[src/rtl/seq_det_prog.sv]
// Runtime-programmable serial bit-pattern detector. Pattern, length and overlap mode
// are loaded through a config port. Outputs a Mealy strobe, its registered copy and a saturating count.
module seq_det_prog #(
  parameter int                 MAX_LEN = 8,
  parameter int                 CNT_W   = 8,
  parameter logic [MAX_LEN-1:0] RST_PAT = 8'h0A,
  parameter int                 RST_LEN = 4,
  parameter logic               RST_OVL = 1'b1,
  localparam int                LW      = $clog2(MAX_LEN+1)
) (
  input  logic               clk,
  input  logic               rst,
  input  logic               cfg_we,
  input  logic [MAX_LEN-1:0] cfg_pattern,
  input  logic [LW-1:0]      cfg_len,
  input  logic               cfg_overlap,
  input  logic               in_valid,
  input  logic               x,
  input  logic               cnt_clr,
  output logic               match,
  output logic               match_q,
  output logic [CNT_W-1:0]   match_cnt,
  output logic               cnt_sat
);

  localparam logic [LW-1:0] MAX_L   = LW'(MAX_LEN);
  localparam logic [LW-1:0] RST_L   = (RST_LEN > MAX_LEN) ? LW'(MAX_LEN) : LW'(RST_LEN);
  localparam logic [LW-1:0] ONE_L   = {{(LW-1){1'b0}}, 1'b1};

  logic [MAX_LEN-1:0] hist_r;
  logic [LW-1:0]      fill_r;
  logic [MAX_LEN-1:0] pat_r;
  logic [LW-1:0]      len_r;
  logic               ovl_r;
  logic [CNT_W-1:0]   cnt_r;
  logic               match_q_r;

  logic [MAX_LEN-1:0] win_s;
  logic [MAX_LEN-1:0] mask_s;
  logic [LW:0]        fill_inc_s;
  logic [LW-1:0]      len_ld_s;
  logic               match_s;

  // Window compare: only the low len bits of {hist,x} count, and only once enough bits arrived
  always_comb begin
    win_s      = {hist_r[MAX_LEN-2:0], x};
    mask_s     = {MAX_LEN{1'b0}};
    fill_inc_s = {1'b0, fill_r} + {{LW{1'b0}}, 1'b1};
    match_s    = 1'b0;
    len_ld_s   = cfg_len;
    for (int i = 0; i < MAX_LEN; i++) begin
      mask_s[i] = (i < int'(len_r));
    end
    if (cfg_len > MAX_L) begin
      len_ld_s = MAX_L;
    end else begin
      len_ld_s = cfg_len;
    end
    if (in_valid && !cfg_we && (len_r != {LW{1'b0}}) && (fill_inc_s >= {1'b0, len_r}) &&
        (((win_s ^ pat_r) & mask_s) == {MAX_LEN{1'b0}})) begin
      match_s = 1'b1;
    end else begin
      match_s = 1'b0;
    end
  end

  // History window, fill level and active configuration
  always_ff @(posedge clk or negedge rst) begin
    if (!rst) begin
      hist_r <= {MAX_LEN{1'b0}};
      fill_r <= {LW{1'b0}};
      pat_r  <= RST_PAT;
      len_r  <= RST_L;
      ovl_r  <= RST_OVL;
    end else if (cfg_we) begin
      hist_r <= {MAX_LEN{1'b0}};
      fill_r <= {LW{1'b0}};
      pat_r  <= cfg_pattern;
      len_r  <= len_ld_s;
      ovl_r  <= cfg_overlap;
    end else if (in_valid) begin
      hist_r <= win_s;
      // Non-overlapping mode restarts the window so no matched bit is reused
      if (match_s && !ovl_r) begin
        fill_r <= {LW{1'b0}};
      end else if (fill_r == MAX_L) begin
        fill_r <= fill_r;
      end else begin
        fill_r <= fill_r + ONE_L;
      end
    end
  end

  // Saturating match counter; clear wins over a same-cycle match
  always_ff @(posedge clk or negedge rst) begin
    if (!rst) begin
      cnt_r <= {CNT_W{1'b0}};
    end else if (cnt_clr) begin
      cnt_r <= {CNT_W{1'b0}};
    end else if (match_s && !(&cnt_r)) begin
      cnt_r <= cnt_r + {{(CNT_W-1){1'b0}}, 1'b1};
    end
  end

  // Registered copy of the match strobe
  always_ff @(posedge clk or negedge rst) begin
    if (!rst) begin
      match_q_r <= 1'b0;
    end else begin
      match_q_r <= match_s;
    end
  end

  assign match     = match_s;
  assign match_q   = match_q_r;
  assign match_cnt = cnt_r;
  assign cnt_sat   = &cnt_r;

endmodule
[config.mk]
export PLATFORM = ihp-sg13g2
export DESIGN_NAME = seq_det_prog
export DESIGN_NICKNAME = d
export VERILOG_FILES = /design/src/rtl/seq_det_prog.sv
export SDC_FILE = /design/constraint.sdc
export NUM_CORES = 1
export LEC_CHECK = 0
export ABC_CLOCK_PERIOD_IN_PS = 1400
export BUFFER_PORTS_ARGS = -buffer_cell sg13g2_buf_2
export CAP_MARGIN = 20
export CORE_MARGIN = 25
export CORE_UTILIZATION = 50
export CTS_BUF_LIST = sg13g2_buf_8
export CTS_CLUSTER_DIAMETER = 40
export DETAILED_ROUTE_END_ITERATION = 7
export PLACE_DENSITY = 0.75
export SLEW_MARGIN = 20
export SYNTH_ARGS = -nofsm -noshare
export SYNTH_HDL_FRONTEND = slang
export SYNTH_SLANG_ARGS = --single-unit
[constraint.sdc]
create_clock -name clk -period 1.4 [get_ports clk]
set_clock_uncertainty 0.05 [all_clocks]
set_input_delay 0.28 -clock clk [delete_from_list [all_inputs] [get_ports clk]]
set_output_delay 0.28 -clock clk [all_outputs]
set_load 0.01 [all_outputs]
# Word-level counts from Yosys, hierarchy flattened
# Index checks and enable logic that the tools add are counted.
[totals]
inputBits = 19
output_inout_bits = 11
ramBits = 0
latchBits = 0
n_memories = 0
wordCells = 49
rom_bits = 0
register_bits = 33
[classes]
n_reduce_logical = 15
div = 0
n_mul = 0
magnitude_cmp = 10
bitwise = 2
muxes = 10
n_addsub = 3
eq_ne = 2
shifts = 0
[ops]
columns = ["operator", "count"]
rows = [
  ["$mux W4", 5],
  ["$lt A3 B4 Y1 const A", 4],
  ["$mux W8", 2],
  ["$mux W7", 2],
  ["$add A8 B1 Y8 const B", 1],
  ["$and A8 B8 Y8", 1],
  ["$logic_not A8 Y1", 1],
  ["$lt A1 B4 Y1 const A", 2],
  ["$lt A2 B4 Y1 const A", 2],
  ["$reduce_and A8 Y1", 1],
  ["$xor A8 B8 Y8", 1],
  ["$logic_and A1 B1 Y1", 6],
  ["$add A4 B1 Y5 const B", 1],
  ["$ge A5 B4 Y1", 1],
  ["$add A4 B1 Y4 const B", 1],
  ["$eq A4 B4 Y1 const B", 1],
  ["$gt A4 B4 Y1 const B", 1],
  ["$reduce_bool A2 Y1", 2],
  ["$reduce_bool A4 Y1", 1],
  ["$logic_not A1 Y1", 3],
  ["$ne A3 B3 Y1 const B", 1],
  ["$reduce_and A2 Y1", 1],
  ["$mux W1", 1],
]

# Longest topological paths before layout
# Gate-level depths: netlist of the first run.
[depth]
depth_word = 10
depth_mapped = 8
depth_no_buf = 6

# Least setup slack after synthesis of the first run
# Ideal clock, no wire load.
[synth_timing]
path_kind = "input to register"
start = "in cfg_we"
end = "reg cnt_r[5] (netlist: match_cnt[5])"
path_stages = 7
setup_slack_ns = 0.041
required_time_ns = 1.228
n_path_buf = 2
setup_ns = 0.122
t_arrival_ns = 1.188
cell_sequence = "buf_1 > nor2b_1 > nand4_1 > or4_1 > buf_4 > nor4_1 > mux2_1"
[synth_via]
elab_chain_len = 8
[synth_lines]
columns = ["item", "line_no", "text"]
rows = [
  ["start, declared", "13", "input logic cfg_we,"],
  ["$logic_not A1 Y1", "59", "if (in_valid && !cfg_we && (len_r != {LW{1'b0}}) && (fill_inc_s >= {1'b0, len_r}) &&"],
  ["$logic_and A1 B1 Y1 (4 in series)", "59", ""],
  ["$mux W1", "59", ""],
  ["$logic_and A1 B1 Y1", "100", "end else if (match_s && !(&cnt_r)) begin"],
  ["$reduce_bool A2 Y1 (no line)", "n/a", ""],
  ["end signal, assigned", "97", "cnt_r <= {CNT_W{1'b0}};"],
  ["end signal, assigned", "99", "cnt_r <= {CNT_W{1'b0}};"],
  ["end signal, assigned", "101", "cnt_r <= cnt_r + {{(CNT_W-1){1'b0}}, 1'b1};"],
  ["end, declared", "35", "logic [CNT_W-1:0] cnt_r;"],
]
# No other way between the ends.
# A chain may end at the register's enable or synchronous reset.

# Worst setup path in the final report of the first run
[layout_timing]
start = "reg hist_r[3]"
end = "out match"
[layout_via]
elab_chain_len = 5
[layout_lines]
columns = ["item", "line_no", "text"]
rows = [
  ["start, declared", "30", "logic [MAX_LEN-1:0] hist_r;"],
  ["start signal, assigned", "70", "hist_r <= {MAX_LEN{1'b0}};"],
  ["start signal, assigned", "76", "hist_r <= {MAX_LEN{1'b0}};"],
  ["start signal, assigned", "82", "hist_r <= win_s;"],
  ["$xor A8 B8 Y8", "60", "(((win_s ^ pat_r) & mask_s) == {MAX_LEN{1'b0}})) begin"],
  ["$and A8 B8 Y8", "60", ""],
  ["$logic_not A8 Y1", "60", ""],
  ["$logic_and A1 B1 Y1", "59", ""],
  ["$mux W1", "59", ""],
  ["end, declared", "20", "output logic match,"],
]
# No other way between the ends.

==> flow_summary.ini, run 1 <==
[grt]
grt_pass1_vias = 1675
gr-total-overflow = 0
grt_max_degree = 9
track_usage_pct = 5.26
grt_pass1_wl_um = 10300
antenna_found_initial = 0

[clock_network]
cts_buffer_depth = 2
insertion_delay_ns = 0.17
cts_max_level = 3
cts_root_buf = buf_8
tritoncts = built
clock_sinks = 33
clk_pin_slew_ns = 0.03
numCtsBuffers = 9
holdBufCountCts = 0

[yosys]
ys_top_cells_by_area = dfrbpq_1, mux2_1, a21oi_1
synthCells = 205
synth_area_mm2 = 0.00337
synth_top_area_cell = dfrbpq_1
synth_seq_cells = 33
syn_area_per_cell_um2 = 16.4
synth_fp_nets = 224
netlist-cell-type-count = 29
synth_top_area_share_pct = 48.0
synth_warnings = 1
ys_seq_area_share_pct = 48.0

[die]
std_cell_rows = 21
die_x_um = 132
start_util_pct = 52.0
core-area_mm2 = 0.00648
die_h_um = 132
ios = 30
die_area_mm2 = 0.0174
taps = 0

[cells_and_area]
diodes = 0
area_growth_pct = 22.1
drive_above_1_share_pct = 22.7
fill_cells = 341
regArea_mm2 = 0.00162
fin_nets = 287
multi_input_area_mm2 = 0.00165

[sta]
drv_fanout = 0
worst_pin_slew_ns = 0.231
max_freq_mhz = 686
slew_violations = 0
rsz0062_at_grt = true
post-route-period-util_pct = 104
fin_crit_ns = 1.46
finalSetupViolCount = 6
fin_ws_ns = -0.0578
finalHoldViolations = 0
relSlewSlack_pct = 90.8

[worst_setup_path]
rr_worst_depth = 9
crit_start = hist_r[3]$_DFFE_PN0P_
max_stage_delay_ns = 0.19
cp.required_ns = 1.07
worst_path_max_delay_cell = dfrbpq_1
crit_path_end_kind = primary output
cp.arrival_ns = 1.13
crit_fanout = 3
crit_type = reg2out
worstReg2RegStart = len_r[3]$_DFFE_PN0P_
worstPathCellList = xor2_1, buf_1, nor4_1, a221oi_1, or2_2, nor2_2, buf_2
setup.worst_path.start_class = flip-flop

[detailed_routing]
final_antenna_net_count = 0
routedWlPerCell_um = 23.5
metal4_length_um = 137
viasPerCell = 5.94
num_vias = 1621
firstDrtPassIters = 4
routed_wl_um = 6410
wl_metal2_um = 3570
routed-wl-metal3_um = 2700
drt-initial-drc-count = 77
remaining_drc_errors = 0

[hold_path]
hold_depth = 2
hold_class = in2reg
hp-start = cfg_pattern[3]

[pwr]
total_power_w = 0.00237
peakVddDrop_mv = 4.82
swShare_pct = 19.0
pwr-share-clk_pct = 32.5
p_comb_share_pct = 10.2
seqPwrFrac_pct = 57.3
power_leakage_nw = 170
p_per_area_mw_per_mm2 = 577
p_switching_w = 0.000452
internal-power_w = 0.00192

[status]
violations = setup timing
status = complete, but fails checks

[run]
maxCapViolCount = 0

[placed_design]
dp_hpwl_um = 4630
pre_cts_slack_ns = -0.0729
portBuffers = 29
place.gp.congestion = 0.501
-- layer usage --
metal	GRT usage, %	part of all wire, %	vias to the layer above
Metal5	0	0	-
Metal4	0	2.1	0
Metal3	7.96	42	37
Metal2	13.8	56	714
Metal1	-	-	870
-- power groups by stage --
stage | clock network, W | logic (W) | registers, W
floorplan | 0 | 0.000160 | 0.00136
global placement | 0 | 0.000215 | 0.00136
detailed placement | 0 | 0.000218 | 0.00137
CTS | 0.000783 | 0.000232 | 0.00136
global route | 0.000832 | 0.000271 | 0.00136
finish | 0.000772 | 0.000242 | 0.00136
-- Yosys cell counts --
cell type      count
nor4_1             7
nor3_1             3
nor2_1            20
or2_1              2
nor2b_1           11
a221oi_1           2
nand4_1            4
dlygate4sd2_1      1
nand2_1           15
buf_8              1
nand2b_1           9
dfrbpq_1          33
nand3_1            9
buf_1              6
and2_1             3
xnor2_1            3
nand2b_2           1
a21o_1             3
mux2_1            15
a22oi_1            4
or4_1              2
nor2_2             1
nor3_2             1
buf_4              4
xor2_1             5
inv_1              9
a21oi_1           18
o21ai_1           12
and3_1             1
-- metrics by stage --
stage | TNS (ns) | util (%) | hold WS (ns) | area, um2 | instances
2_1_floorplan | 0 | - | 0.210 | 3370 | 205
3_3_place_gp | -0.180 | 57.0 | 0.221 | 3690 | 249
3_5_place_dp | -0.310 | 57.0 | 0.224 | 3690 | 249
4_1_cts | -0.121 | 62.4 | 0.181 | 4040 | 269
5_1_grt | -1.21 | 63.5 | 0.183 | 4110 | 273
6_report | -0.213 | 63.5 | 0.191 | 4110 | 273
-- logic make-up (layout without fill, tap and decap cells) --
kind of cell,count (synthesis),count (layout),synth area share [%]
AOI/OAI and AO/OA,39,39,11.4
xor gates and xnor gates,8,8,3.45
buffers and inverters,21,89,5.60
DFF,33,33,48.0
muxes,15,15,8.08
and+or+nand+nor,89,89,23.5
-- worst paths after layout --
path	slack (ns)	to
min	0.19	pat_r[3]$_DFFE_PN1P_
max reg2reg	-0.04	match_cnt[0]$_DFFE_PN0P_
max in group asynchronous	0.70	match_cnt[3]$_DFFE_PN0P_
min in group asynchronous	0.30	fill_r[1]$_DFFE_PN0P_
min reg2reg	0.23	fill_r[3]$_DFFE_PN0P_
max	-0.06	match
-- flip-flops by register name (all words and copies together), names as in the netlist --
name and count:
match_cnt 8, match_q 1, pat_r 8, fill_r 4, ovl_r 1, len_r 4, hist_r 7
-- worst max-delay path: cells and delay by family (launching register included) --
| family | cells | cell delay [ns] |
|---|---|---|
| buffers and inverters | 2 | 0.19 |
| XOR/XNOR | 1 | 0.12 |
| AO/OA/AOI/OAI | 1 | 0.08 |
| flip-flops | 1 | 0.19 |
| AND/OR/NAND/NOR | 3 | 0.38 |
-- area by class of cell --
type	instances	area share (%)
clock buffers	9	5.16
flip-flops and latches	33	39.5
clock inverters	7	0.926
inverters	9	1.19
repair buffers	64	13.2
multi-input cells	151	40.0
-- cell usage in the layout, fill, tap and decap left out, drive strengths merged --
cell / synthesis / routed
buf: 11 / 73
dfrbpq: 33 / 33
nor2: 21 / 21
a21oi: 18 / 18
inv: 9 / 16
mux2: 15 / 15
nand2: 15 / 15
o21ai: 12 / 12
nor2b: 11 / 11
nand2b: 10 / 10
nand3: 9 / 9
nor4: 7 / 7
xor2: 5 / 5
nand4: 4 / 4
a22oi: 4 / 4
nor3: 4 / 4
xnor2: 3 / 3
and2: 3 / 3
a21o: 3 / 3
a221oi: 2 / 2
or4: 2 / 2
or2: 2 / 2
and3: 1 / 1
-- timing repair --
item / CTS / global route
pin swaps: 3 / 9
resized for setup: 10 / 10
hold endpoints to repair: 0 / 0
setup endpoints to repair: 8 / 9
setup buffers: 4 / 4
No activity file was read; power rests on OpenSTA's default activity.
==> run 2, diff against run 1 <==
--- a/config.mk
+++ b/config.mk
@@ -5,7 +5,7 @@
 export SDC_FILE = /design/constraint.sdc
 export NUM_CORES = 1
 export LEC_CHECK = 0
-export ABC_CLOCK_PERIOD_IN_PS = 1400
+export ABC_CLOCK_PERIOD_IN_PS = 1900
 export BUFFER_PORTS_ARGS = -buffer_cell sg13g2_buf_2
 export CAP_MARGIN = 20
 export CORE_MARGIN = 25
@@ -13,7 +13,7 @@
 export CTS_BUF_LIST = sg13g2_buf_8
 export CTS_CLUSTER_DIAMETER = 40
 export DETAILED_ROUTE_END_ITERATION = 7
-export PLACE_DENSITY = 0.75
+export PLACE_DENSITY = 0.73
 export SLEW_MARGIN = 20
 export SYNTH_ARGS = -nofsm -noshare
 export SYNTH_HDL_FRONTEND = slang
==> constraint.sdc (replaced) <==
create_clock -name clk -period 1.9 [get_ports clk]
set_clock_uncertainty 0.05 [all_clocks]
set_input_delay 0.38 -clock clk [delete_from_list [all_inputs] [get_ports clk]]
set_output_delay 0.38 -clock clk [all_outputs]
set_load 0.01 [all_outputs]
==> run 2 against run 1 <==
The flow now finishes without violations. Global-route usage fell by 0.60 points. Critical path depth did not move. Via count fell by 5.4%. Largest power group unchanged.
==> flow_summary.ini, run 2 (same netlist as run 1, synthesis figures left out) <==
[pwr]
p_comb_share_pct = 9.0
internal-power_w = 0.00140
swShare_pct = 18.1
peakVddDrop_mv = 4.86
p_per_area_mw_per_mm2 = 443
seqPwrFrac_pct = 58.4
pwr-share-clk_pct = 32.6
p_switching_w = 0.000310
power_leakage_nw = 183

[clock_network]
cts-resized-gates = 0
cts_root_buf = buf_8
clk_pin_slew_ns = 0.03
insertion_delay_ns = 0.17
numCtsBuffers = 9
clock_sinks = 33
cts_buffer_depth = 2
holdBufCountCts = 0
tritoncts = built
cts_max_level = 3
postCtsSetupBuffers = 0

[worst_setup_path]
setup.worst_path.start_class = flip-flop
crit_fanout = 8
worstReg2RegStart = fill_r[1]$_DFFE_PN0P_
cp-endpoint = match
rr_worst_depth = 7
cp.required_ns = 1.47
crit_start = len_r[1]$_DFFE_PN0P_
reg2reg_slack_ns = 0.38
r2r-end = match_cnt[4]$_DFFE_PN0P_
crit_type = reg2out
cp.arrival_ns = 1.28
crit_path_end_kind = primary output

[status]
status = finished, final reports clean

[cells_and_area]
regArea_mm2 = 0.00162
drive_above_1_share_pct = 16.1
fill_cells = 347
fin_cells = 255
final_cell_area_mm2 = 0.00387
area_growth_pct = 14.8
layout_common_cells = dfrbpq_1, buf_2, nor2_1, a21oi_1, buf_1
fin_nets = 269
multi_input_area_mm2 = 0.00156
mostFrequentLayoutCell = dfrbpq_1
diodes = 0
fin_util_pct = 59.7

[die]
die_x_um = 132
std_cell_rows = 21
core-area_mm2 = 0.00648
ios = 30
taps = 0
die_area_mm2 = 0.0174
die_h_um = 132
start_util_pct = 52.0

[detailed_routing]
remaining_drc_errors = 0
metal4_length_um = 101
wl_metal2_um = 3050
firstDrtPassIters = 4
routed_wl_um = 5700
final_antenna_net_count = 0
routed.top_layer = Metal4
routedWlPerCell_um = 22.4
drt-initial-drc-count = 52
num_vias = 1534
routed-wl-metal3_um = 2550
viasPerCell = 6.02

[run]
maxCapViolCount = 0

[placed_design]
placed_cell_area_mm2 = 0.00362
portBuffers = 29
dp_hpwl_um = 4470
dp_cells = 239
place.gp.congestion = 0.490

[sta]
finalSetupViolCount = 0
max_freq_mhz = 584
worst_pin_slew_ns = 0.225
finalHoldViolations = 0
tns_ns = 0
fin_crit_ns = 1.71
relSlewSlack_pct = 91.0
post-route-period-util_pct = 90.1
rsz0062_at_grt = false
slew_violations = 0
drv_fanout = 0

[grt]
grt_max_degree = 9
gr-total-overflow = 0
track_usage_pct = 4.66
grt_pass1_wl_um = 9060
grt_pass1_vias = 1516
antenna_found_initial = 0

[hold_path]
hold_class = reg2reg
## run 2: cell types whose count changed in the layout (fill, tap and decap cells not counted), moves of 4 or more
| cell | change |
|---|---|
| buf_1 | -11 |
| buf_2 | -6 |
| dfrbpq_1 | +4 |
| dfrbpq_2 | -4 |
| nor4_1 | +6 |
| nor4_2 | -6 |
## run 2: area by class of cell
type,instances,area share [%]
Sequential cell,33,41.8
Multi-Input combinational cell,151,40.5
Timing Repair Buffer,46,10.0
Clock buffer,9,5.49
Inverter,9,1.27
Clock inverter,7,0.985
## run 2: metrics by stage
step / total power [W] / hold WS (ns) / setup WS [ns]
after detailed placement: 0.00116 / 0.228 / 0.281
after global routing: 0.00177 / 0.259 / 0.0785
after global placement: 0.00116 / 0.226 / 0.287
final: 0.00171 / 0.236 / 0.188
after CTS: 0.00172 / 0.238 / 0.185
after floorplan: 0.00112 / 0.210 / 0.417
## run 2: how the worst min path moves through the flow
stage	from	endpoint	slack [ns]	cells past startpoint
finish	ovl_r$_DFFE_PN1P_	fill_r[3]$_DFFE_PN0P_	0.24	1
global route	ovl_r$_DFFE_PN1P_	fill_r[3]$_DFFE_PN0P_	0.26	1
CTS	ovl_r$_DFFE_PN1P_	fill_r[3]$_DFFE_PN0P_	0.24	1
detailed placement	ovl_r$_DFFE_PN1P_	fill_r[3]$_DFFE_PN0P_	0.23	1
global placement	ovl_r$_DFFE_PN1P_	fill_r[3]$_DFFE_PN0P_	0.23	1
floorplan	ovl_r$_DFFE_PN1P_	fill_r[3]$_DFFE_PN0P_	0.21	1
## run 2: power by group through the flow
stage               Sequential [W]  Combinational, W  Clock, W
floorplan                 0.000999          0.000118         0
global placement           0.00101          0.000151         0
detailed placement         0.00101          0.000153         0
CTS                       0.000999          0.000154  0.000568
global route               0.00100          0.000172  0.000597
finish                    0.000999          0.000154  0.000558
## run 2: per-layer routing
metal   GRT usage, %  up-vias
Metal3          7.17       26
Metal2          12.0      680
Metal4             0        0
Metal1             -      828
Metal5             0        -
## run 2: critical path: stages, from the launching register on
cell      delay (ns)
dfrbpq_1        0.25
buf_1           0.16
a21oi_1         0.08
or4_1           0.17
a22oi_1         0.13
or2_1           0.18
nor2_2          0.05
buf_2           0.09
